## src/rtl/adder_ctrl_pkg.sv

```systemverilog
// Shared types and elaboration helpers for the serial adder sequencer.
// Provides the FSM state enum, an index-width helper and the slice-count helper.
package adder_ctrl_pkg;

  typedef enum logic [1:0] {
    IDLE,
    RUN,
    DONE
  } state_t;

  // Minimum of one bit so a single-slice build still has an index register.
  function automatic int clog2(input int n);
    int r;
    r = 1;
    while ((1 << r) < n) r++;
    return r;
  endfunction

  function automatic int nslice(input int w, input int s);
    return w / s;
  endfunction

endpackage

```

## src/rtl/adder_slice.sv

```systemverilog
// Combinational SLICE_W-bit ripple adder built from full-adder cells.
// Ports: a, b, cin in; sum, cout, c_msb (carry into the top bit) out.
module adder_slice
  import adder_ctrl_pkg::*;
#(
  parameter int SLICE_W = 2
) (
  input  logic [SLICE_W-1:0] a,
  input  logic [SLICE_W-1:0] b,
  input  logic               cin,
  output logic [SLICE_W-1:0] sum,
  output logic               cout,
  output logic               c_msb
);

  logic [SLICE_W:0] c;

  assign c[0] = cin;

  for (genvar i = 0; i < SLICE_W; i++) begin : g_fa
    assign sum[i]   = a[i] ^ b[i] ^ c[i];
    assign c[i+1]   = (a[i] & b[i])
                    | (a[i] & c[i])
                    | (b[i] & c[i]);
  end

  assign cout  = c[SLICE_W];
  assign c_msb = c[SLICE_W-1];

endmodule

```

## src/rtl/serial_adder_ctrl.sv

```systemverilog
// Multi-cycle WIDTH-bit adder sharing one SLICE_W-bit slice, LSB slice first.
// Ports: clk, rst, start_i, a_i, b_i, cin_i in; busy_o, done_o, sum_o, cout_o, ovf_o out.
module serial_adder_ctrl
  import adder_ctrl_pkg::*;
#(
  parameter int WIDTH   = 8,
  parameter int SLICE_W = 2
) (
  input  logic             clk,
  input  logic             rst,
  input  logic             start_i,
  input  logic [WIDTH-1:0] a_i,
  input  logic [WIDTH-1:0] b_i,
  input  logic             cin_i,
  output logic             busy_o,
  output logic             done_o,
  output logic [WIDTH-1:0] sum_o,
  output logic             cout_o,
  output logic             ovf_o
);

  localparam int NSLICE = nslice(WIDTH, SLICE_W);
  localparam int IDX_W  = clog2(NSLICE);
  localparam logic [IDX_W-1:0] LAST =
    IDX_W'(NSLICE - 1);

  if (SLICE_W < 1 || WIDTH < SLICE_W ||
      (WIDTH % SLICE_W) != 0) begin : g_bad_cfg
    $error("WIDTH must be a multiple of SLICE_W");
  end

  state_t state;
  state_t state_d;

  logic [IDX_W-1:0]   idx;
  logic               carry;
  logic [WIDTH-1:0]   a_q;
  logic [WIDTH-1:0]   b_q;
  logic [WIDTH-1:0]   acc;
  logic [WIDTH-1:0]   acc_d;
  logic [WIDTH-1:0]   sum_q;
  logic               cout_q;
  logic               ovf_q;
  logic [SLICE_W-1:0] s_a;
  logic [SLICE_W-1:0] s_b;
  logic [SLICE_W-1:0] s_sum;
  logic               s_cout;
  logic               s_cmsb;
  logic               last;
  logic               accept;

  assign s_a    = a_q[idx*SLICE_W +: SLICE_W];
  assign s_b    = b_q[idx*SLICE_W +: SLICE_W];
  assign last   = (idx == LAST);
  assign accept = start_i && (state != RUN);

  adder_slice #(
    .SLICE_W (SLICE_W)
  ) u_slice (
    .a     (s_a),
    .b     (s_b),
    .cin   (carry),
    .sum   (s_sum),
    .cout  (s_cout),
    .c_msb (s_cmsb)
  );

  // Accumulator with the current slice merged in; on the last
  // slice this is the complete sum.
  always_comb begin
    acc_d = acc;
    acc_d[idx*SLICE_W +: SLICE_W] = s_sum;
  end

  always_comb begin
    state_d = state;
    unique case (state)
      IDLE:    if (start_i) state_d = RUN;
      RUN:     if (last) state_d = DONE;
      DONE:    state_d = start_i ? RUN : IDLE;
      default: state_d = IDLE;
    endcase
  end

  always_ff @(posedge clk) begin
    if (rst) state <= IDLE;
    else     state <= state_d;
  end

  always_ff @(posedge clk) begin
    if (rst) begin
      idx    <= '0;
      carry  <= 1'b0;
      a_q    <= '0;
      b_q    <= '0;
      acc    <= '0;
      sum_q  <= '0;
      cout_q <= 1'b0;
      ovf_q  <= 1'b0;
    end else if (accept) begin
      a_q   <= a_i;
      b_q   <= b_i;
      carry <= cin_i;
      idx   <= '0;
    end else if (state == RUN) begin
      acc   <= acc_d;
      carry <= s_cout;
      if (last) begin
        sum_q  <= acc_d;
        cout_q <= s_cout;
        ovf_q  <= s_cmsb ^ s_cout;
      end else begin
        idx <= idx + 1'b1;
      end
    end
  end

  assign busy_o = (state == RUN);
  assign done_o = (state == DONE);
  assign sum_o  = sum_q;
  assign cout_o = cout_q;
  assign ovf_o  = ovf_q;

endmodule
```

## config.mk

```make
export PLATFORM = ihp-sg13g2
export DESIGN_NAME = serial_adder_ctrl
export DESIGN_NICKNAME = d
export VERILOG_FILES = /design/src/rtl/adder_ctrl_pkg.sv /design/src/rtl/adder_slice.sv /design/src/rtl/serial_adder_ctrl.sv
export SDC_FILE = /design/constraint.sdc
export NUM_CORES = 1
export LEC_CHECK = 0
export BUFFER_PORTS_ARGS = -buffer_cell sg13g2_buf_2
export CAP_MARGIN = 20
export CORE_ASPECT_RATIO = 0.75
export CORE_MARGIN = 20
export CORE_UTILIZATION = 56
export DETAILED_ROUTE_END_ITERATION = 8
export PLACE_DENSITY = 0.85
export SETUP_SLACK_MARGIN = 0.5
export SKIP_LAST_GASP = 1
export SLEW_MARGIN = 20
export SYNTH_ARGS = -nofsm -noshare
export SYNTH_HDL_FRONTEND = slang
export SYNTH_SLANG_ARGS = --single-unit
```

## constraint.sdc

```tcl
create_clock -name clk -period 1.35 [get_ports clk]
set_clock_uncertainty 0.1 [all_clocks]
set_input_delay 0.0675 -clock clk [delete_from_list [all_inputs] [get_ports clk]]
set_output_delay 0.0675 -clock clk [all_outputs]
set_load 0.005 [all_outputs]
```

==> flow_summary.toml, run 1 <==
[routing]
route.metal4.wl_um = 1230
highest_layer = "Metal5"
dr_wl_metal3_um = 3570
vias = 2032
drc = 0
drt_iter0_drc = 210
firstDrtPassIters = 4
wl_per_cell_um = 28.4
wl_um = 9410
wl_metal2_um = 4540
ant_nets = 0
via_per_inst = 6.14

[clocking]
clk_latency_ps = 230
cts_buffer_depth = 2
cts_tree = "built"
cts_buffers = 9
root_buffer = "buf_4"
cts.sinks = 37
clkTransAtPathRegs_ps = 40
htree_num_levels = 3

[sta]
setup_slack_ps = -7.12
tightestPinTransition_ps = 335
rsz0062_at_grt = "true"
setup_viol_count_final = 1
period_minus_slack_ps = 1360
timing.final.crit_share_pct = 101
setup_tns_ps = -7.12
slew_violations = 0
maxSlewHeadroom_pct = 86.6
max_freq_mhz = 737
hold_viol_final = 0
drv_fanout = 0

[final_layout]
regArea_um2 = 1820
num_antenna_cells = 0
multi_input_area_um2 = 1730
area_growth_pct = 51.0
utilization_pct = 89.4
final_layout_size_suffix_gt1_share_pct = 45.0
design_area_um2 = 5150
fill_cells = 153
nets = 346

[yosys]
synth_ff_type = "dfrbpq_1"
ys_top_cells_by_count = "nand2_1 (48), dfrbpq_1 (37), a21oi_1 (26)"
yosysMostFrequentCell = "nand2_1"
yosysTopAreaCellShare_pct = 53.1
avgSynthCellArea_um2 = 17.5
ys_seq_area_share_pct = 53.1
synthesis.area_um2 = 3410
synth_area_leaders = "dfrbpq_1 (53%), nand2_1 (10%), a21oi_1 (6.9%)"
synth_cells = 195
yosysTopAreaCell = "dfrbpq_1"
ys_types = 32
synth-warning-count = 1
ys_ff_latch = 37

[placement]
dpl-instance-area_um2 = 4030
pre_cts_slack_ps = 92.0
hpwl_um = 4830
place.gp.congestion = 0.507
io_buffers = 31

[power]
powerDensity_nw_per_um2 = 474
vdd_drop_max_mv = 4.28
p_leak_uw = 0.0888

[hold_path]
hp-class = "input port to flip-flop"

[worst_setup_path]
crit_path_start_kind = "flip-flop"
worst_ep_required_time_ps = 1350
end_kind = "flip-flop"
crit_type = "flip-flop to flip-flop"
critPathMaxFanout = 5
worst_path_largest_cell_delay_ps = 310
worst_path_max_delay_cell = "mux4_1"
cp_cell_sequence = "buf_8, mux4_1, xor2_1, xnor2_1, o21ai_1"
arrival_ps = 1350

[floorplanning]
die_x_um = 130
die-area_um2 = 14000
rows = 17
die_h_um = 108
design.core.area_um2 = 5770
start_util_pct = 59.2
ioPinCount = 32
taps = 0

[status]
failed_checks = "setup timing"
status = "finished, violations left"

[global_route]
first_global_vias = 1988
grt_pass1_wl_um = 13200
grt_usage_pct = 8.82
antenna_found_initial = 0
grt_max_degree = 9
grt_overflow = 0

[run]
maxCapViolCount = 0
layout by cell type, fill, tap and decap left out, types with 6 or more instances in the layout:
cell type,count
nand3b_1,13
nand2_2,44
buf_8,12
buf_4,9
dlygate4sd3_1,16
nand4_1,8
buf_1,29
o21ai_1,7
dfrbpq_1,33
inv_1,6
buf_2,43
a21oi_2,23
tiehi,37
where the power goes:
group          switching, uW  internal (uW)  total (uW)
clock                    272            284         556
combinational            170            161         332
sequential              23.0           1530        1550
through the flow:
stage	hold slack, ps	total power, uW	std cells
finish	38.3	2440	331
global placement	140	1750	265
CTS	4.00	2380	327
detailed placement	143	1760	265
floorplan	70.7	1710	231
global route	23.8	2510	331
worst paths after layout:
check	start	end	slack, ps	cells past startpoint
max	idx[0]	sum_o[6]	-7	5
min	cin_i	carry	40	4
max reg2reg	idx[0]	sum_o[6]	-7	5
min reg2reg	sum_o[1]	sum_o[1]	200	2
sequential cells by signal, summed over array words and instances, names as in the netlist:
signal and flops:
carry 1, acc 6, ovf_o 1, cout_o 1, state 2, sum_o 8, b_q 8, a_q 8
idx 2
cells by family after synthesis:
kind of cell              share of synthesized area (%)
and+or+nand+nor                                    24.7
DFF                                                53.1
AOI/OAI and AO/OA                                  9.88
buffers and inverters                              5.42
muxes                                              4.99
xor gates and xnor gates                           1.70
other                                             0.213
per-layer routing:
layer   up-vias  global-route usage [%]
Metal5        -                       0
Metal4       13                    1.15
Metal3      173                    11.6
Metal2      905                    25.2
Metal1      941                       -
critical path: cells and delay by family (launching register included):
| kind | cells | cell delay, ps |
|---|---|---|
| XOR/XNOR | 2 | 390 |
| buffers and inverters | 1 | 90 |
| AO/OA/AOI/OAI | 1 | 140 |
| flip-flops | 1 | 210 |
| multiplexers | 1 | 310 |
layout make-up:
cell class,count,area share [%]
Sequential cell,37,35.3
Clock buffer,13,3.10
Inverter,6,0.880
Clock inverter,3,0.317
Multi-Input combinational cell,139,33.5
Timing Repair Buffer,96,21.6
Tie cell,37,5.21
what timing repair did:
| action | 4_1_cts | 5_1_grt |
|---|---|---|
| hold buffers | 16 | 0 |
| setup buffers | 30 | 4 |
| endpoints found under the setup margin | 37 | 39 |
| gates resized for setup | 56 | 32 |
| hold endpoints to repair | 16 | 0 |
| pin swaps | 34 | 23 |
Power figures use the tool's default switching activity.
==> run 2: changes to the inputs <==
--- a/config.mk
+++ b/config.mk
@@ -12,2 +12,3 @@
 export CORE_UTILIZATION = 56
+export CTS_CLUSTER_DIAMETER = 80
 export DETAILED_ROUTE_END_ITERATION = 8
--- a/constraint.sdc
+++ b/constraint.sdc
@@ -4,2 +4,2 @@
 set_output_delay 0.0675 -clock clk [all_outputs]
-set_load 0.005 [all_outputs]
+set_load 0.01 [all_outputs]
==> flow_summary.toml, run 2 (synthesis gave the netlist of run 1 again) <==
[sta]
timing.final.crit_share_pct = 100
maxSlewHeadroom_pct = 89.7
period_minus_slack_ps = 1350
tightestPinTransition_ps = 258
setup_viol_count_final = 1
setup_slack_ps = -2.60
slew_violations = 0
max_freq_mhz = 739
rsz0062_at_grt = "true"
drv_fanout = 0
hold_viol_final = 0

[floorplanning]
die_x_um = 130
design.core.area_um2 = 5770
ioPinCount = 32
start_util_pct = 59.2
die_h_um = 108
die-area_um2 = 14000
rows = 17
taps = 0

[power]
vdd_drop_max_mv = 4.88
p_leak_uw = 0.0876
power_uw = 2470
powerDensity_nw_per_um2 = 479

[routing]
drc = 0
wl_um = 9670
wl_per_cell_um = 28.7
drt_iter0_drc = 190
via_per_inst = 6.14
vias = 2069
ant_nets = 0
firstDrtPassIters = 4

[global_route]
metal2_usage_pct = 24.8
grt_usage_pct = 8.63
grtUsagemetal3_pct = 11.8
grt_pass1_wl_um = 13200
grt.busiest_layer = "Metal2"
first_global_vias = 1949
grt_util_metal4_pct = 0.180
antenna_found_initial = 0
grt_overflow = 0
grt_max_degree = 9

[placement]
place.gp.congestion = 0.510
io_buffers = 31
hpwl_um = 4790

[clocking]
cts_buffers = 9
cts_buffer_depth = 2
cts_tree = "built"
clkTransAtPathRegs_ps = 50
htree_num_levels = 3
root_buffer = "buf_4"
clk_latency_ps = 230
cts.sinks = 37

[final_layout]
regArea_um2 = 1820
fill_cells = 167
utilization_pct = 89.4
mostFrequentLayoutCells = "buf_2 (39), tiehi (37), dfrbpq_1 (33), buf_1 (33), nand2_2 (28)"
nets = 352
num_antenna_cells = 0
multi_input_area_um2 = 1630
area_growth_pct = 51.0
final_common_cell = "buf_2"
final_layout_size_suffix_gt1_share_pct = 37.7

[worst_setup_path]
worst_ep_required_time_ps = 1340
timing.rr.start = "idx[0]"
cp_cell_sequence = "mux4_1, o21ai_1, buf_2, nand4_1, nand3_1"
worst_path_max_delay_cell = "mux4_1"
worst_path_largest_cell_delay_ps = 330
end_kind = "flip-flop"
critPathMaxFanout = 7
arrival_ps = 1350
crit_path_start_kind = "flip-flop"
crit_type = "flip-flop to flip-flop"
critPathLaunch = "idx[0]"

[hold_path]
min_from = "rst"
hp-class = "input port to flip-flop"

[status]
failed_checks = "setup timing"
status = "finished, violations left"

[run]
maxCapViolCount = 0
## run 2: cell count changes in the layout (fill, tap and decap cells not counted), sizes merged
| cell | before | now |
|---|---|---|
| buf | 93 | 99 |
## run 2: routing by layer
| metal | vias up | routed length [um] |
|---|---|---|
| Metal5 | - | 5 |
| Metal1 | 955 | - |
| Metal3 | 112 | 3910 |
| Metal4 | 2 | 874 |
| Metal2 | 1000 | 4880 |
## run 2: final cells by class
cell class | instances | area share [%]
repair buffers | 102 | 23.5
tie cells | 37 | 5.21
flip-flops and latches | 37 | 35.3
multi-input cells | 139 | 31.7
clock inverters | 3 | 0.317
clock buffers | 13 | 3.10
inverters | 6 | 0.845
## run 2: critical path: cells and delay by family (launching register included)
family          cells  cell delay, ps
simple gates        2             230
buf+inv             1             130
flops               1             280
mux                 1             330
compound gates      1             140
## run 2: repair_timing
item | 4_1_cts | 5_1_grt
pin swaps | 26 | 17
gates cloned | 0 | 0
setup buffers | 25 | 13
hold buffers | 16 | 0
setup endpoints to repair | 37 | 39
gates resized for setup | 41 | 26
endpoints found under the hold margin | 16 | 0
## run 2: final timing paths
kind / end / slack, ps / cells past startpoint
max: acc[5] / -3 / 5
min: acc[0] / 50 / 4
max reg2reg: acc[5] / -3 / 5
min reg2reg: sum_o[1] / 200 / 2
## run 2: report_power, final
part / switching [uW] / internal (uW)
Sequential: 25.0 / 1530
Clock: 274 / 284
Combinational: 171 / 183
## run 2: through the flow
| step | cell area [um^2] | TNS, ps | setup WS (ps) | hold WS [ps] | instances |
|---|---|---|---|---|---|
| 3_5_place_dp | 4010 | 0 | 72.6 | 142 | 267 |
| 6_report | 5150 | -2.60 | -2.60 | 50.4 | 337 |
| 5_1_grt | 5150 | -68.7 | -29.5 | 43.3 | 337 |
| 2_1_floorplan | 3780 | 0 | 164 | 70.7 | 231 |
| 3_3_place_gp | 4010 | 0 | 105 | 139 | 267 |
| 4_1_cts | 4870 | 0 | 131 | 12.5 | 324 |
==> run 3: changes to the inputs <==
CORE_MARGIN = 18   (was 20)
==> flow_summary.toml, run 3 (synthesis gave the netlist of run 1 again) <==
[status]
status = "finished, violations left"
failed_checks = "setup timing"

[worst_setup_path]
worst_path_max_delay_cell = "mux4_1"
critPathLaunch = "idx[0]"
crit_buf_inv = 1
end_kind = "flip-flop"
crit_type = "flip-flop to flip-flop"
worst_ep_required_time_ps = 1350
cp_cell_sequence = "mux4_1, o21ai_1, buf_2, nand4_1, nand3_1"
r2r_slack_ps = -5
arrival_ps = 1350
cp_top_family = "multiplexers"
worst_path_largest_cell_delay_ps = 330
crit_path_start_kind = "flip-flop"
timing.rr.start = "idx[0]"
critPathMaxFanout = 6

[floorplanning]
rows = 17
die-area_um2 = 13100
design.core.area_um2 = 5770
die_h_um = 104
die_x_um = 126
taps = 0
start_util_pct = 59.2
ioPinCount = 32

[clocking]
htree_num_levels = 3
clk_latency_ps = 230
cts_tree = "built"
clkTransAtPathRegs_ps = 40
cts_buffers = 9
cts.sinks = 37
root_buffer = "buf_4"
cts_buffer_depth = 2

[final_layout]
area_growth_pct = 48.2
mostFrequentLayoutCells = "buf_2 (46), nand2_2 (39), tiehi (37), dfrbpq_1 (33), buf_1 (29)"
final_layout_size_suffix_gt1_share_pct = 40.7
num_antenna_cells = 0
nets = 347
final_common_cell = "buf_2"

[hold_path]
hp-class = "input port to flip-flop"
min_from = "rst"

[routing]
ant_nets = 0
vias = 1948
drc = 0
drt_iter0_drc = 188
firstDrtPassIters = 4
wl_um = 8550
wl_per_cell_um = 25.8
via_per_inst = 5.87

[global_route]
grt_usage_pct = 8.91
first_global_vias = 1788
antenna_found_initial = 0
grt_max_degree = 9
grt_pass1_wl_um = 12300
grt_overflow = 0

[run]
maxCapViolCount = 0

[placement]
io_buffers = 31
place.gp.congestion = 0.471
hpwl_um = 4650

[power]
power_uw = 2430
vdd_drop_max_mv = 7.53
p_leak_uw = 0.0890
powerDensity_nw_per_um2 = 481

[sta]
max_freq_mhz = 738
period_minus_slack_ps = 1350
maxSlewHeadroom_pct = 88.3
drv_fanout = 0
tightestPinTransition_ps = 294
timing.final.crit_share_pct = 100
rsz0062_at_grt = "true"
fin_hold_ws_ps = 37.6
setup_viol_count_final = 1
setup_slack_ps = -4.62
slew_violations = 0
hold_viol_final = 0
## run 3: changes by cell type in the layout (fill, tap and decap cells not counted), sizes merged
cell and change:
buf -6, dlygate4sd3 +1
## run 3: final timing paths
check / end / cells after the start
setup / recovery: acc[5] / 5
hold reg to reg: sum_o[0] / 2
hold / removal: acc[0] / 4
setup reg to reg: acc[5] / 5
## run 3: cell type report
type / instances / area, um^2
fillers: 174 / 706
flip-flops and latches: 37 / 1820
clock inverters: 3 / 16.3
multi-input cells: 139 / 1670
clock buffers: 13 / 160
inverters: 6 / 50.8
repair buffers: 97 / 1080
tie cells: 37 / 269
## run 3: layer usage
metal / vias to the layer above / wire [um] / track usage (%)
Metal4: 2 / 878 / 0.439
Metal2: 880 / 4400 / 25.4
Metal3: 128 / 3260 / 11.6
Metal5: - / 12 / 0
Metal1: 938 / - / -
## run 3: metrics by stage
| stage | cells | TNS, ps | setup WS (ps) | utilization (%) | area (um^2) |
|---|---|---|---|---|---|
| 5_1_grt | 332 | -242 | -54.4 | 87.8 | 5060 |
| 3_5_place_dp | 265 | 0 | 42.3 | 69.6 | 4010 |
| 6_report | 332 | -4.62 | -4.62 | 87.8 | 5060 |
| 2_1_floorplan | 231 | 0 | 164 | - | 3780 |
| 3_3_place_gp | 265 | 0 | 107 | 69.6 | 4010 |
| 4_1_cts | 324 | 0 | 112 | 83.7 | 4830 |
## run 3: report_power, final
part / internal (uW) / switching, uW
registers: 1530 / 25.4
clock network: 284 / 265
logic: 169 / 161
## run 3: what timing repair did
| action | in CTS | in global routing |
|---|---|---|
| endpoints found under the hold margin | 18 | 0 |
| setup endpoints to repair | 37 | 39 |
| pin swaps | 16 | 33 |
| hold buffers | 17 | 0 |
| setup buffers | 26 | 8 |
| gates resized for setup | 28 | 37 |
## run 3: worst register-to-register path: stages (launching register included)
cell      delay, ps
dfrbpq_2        250
mux4_1          340
o21ai_1         170
buf_2           140
nand4_1         140
nand3_1         100
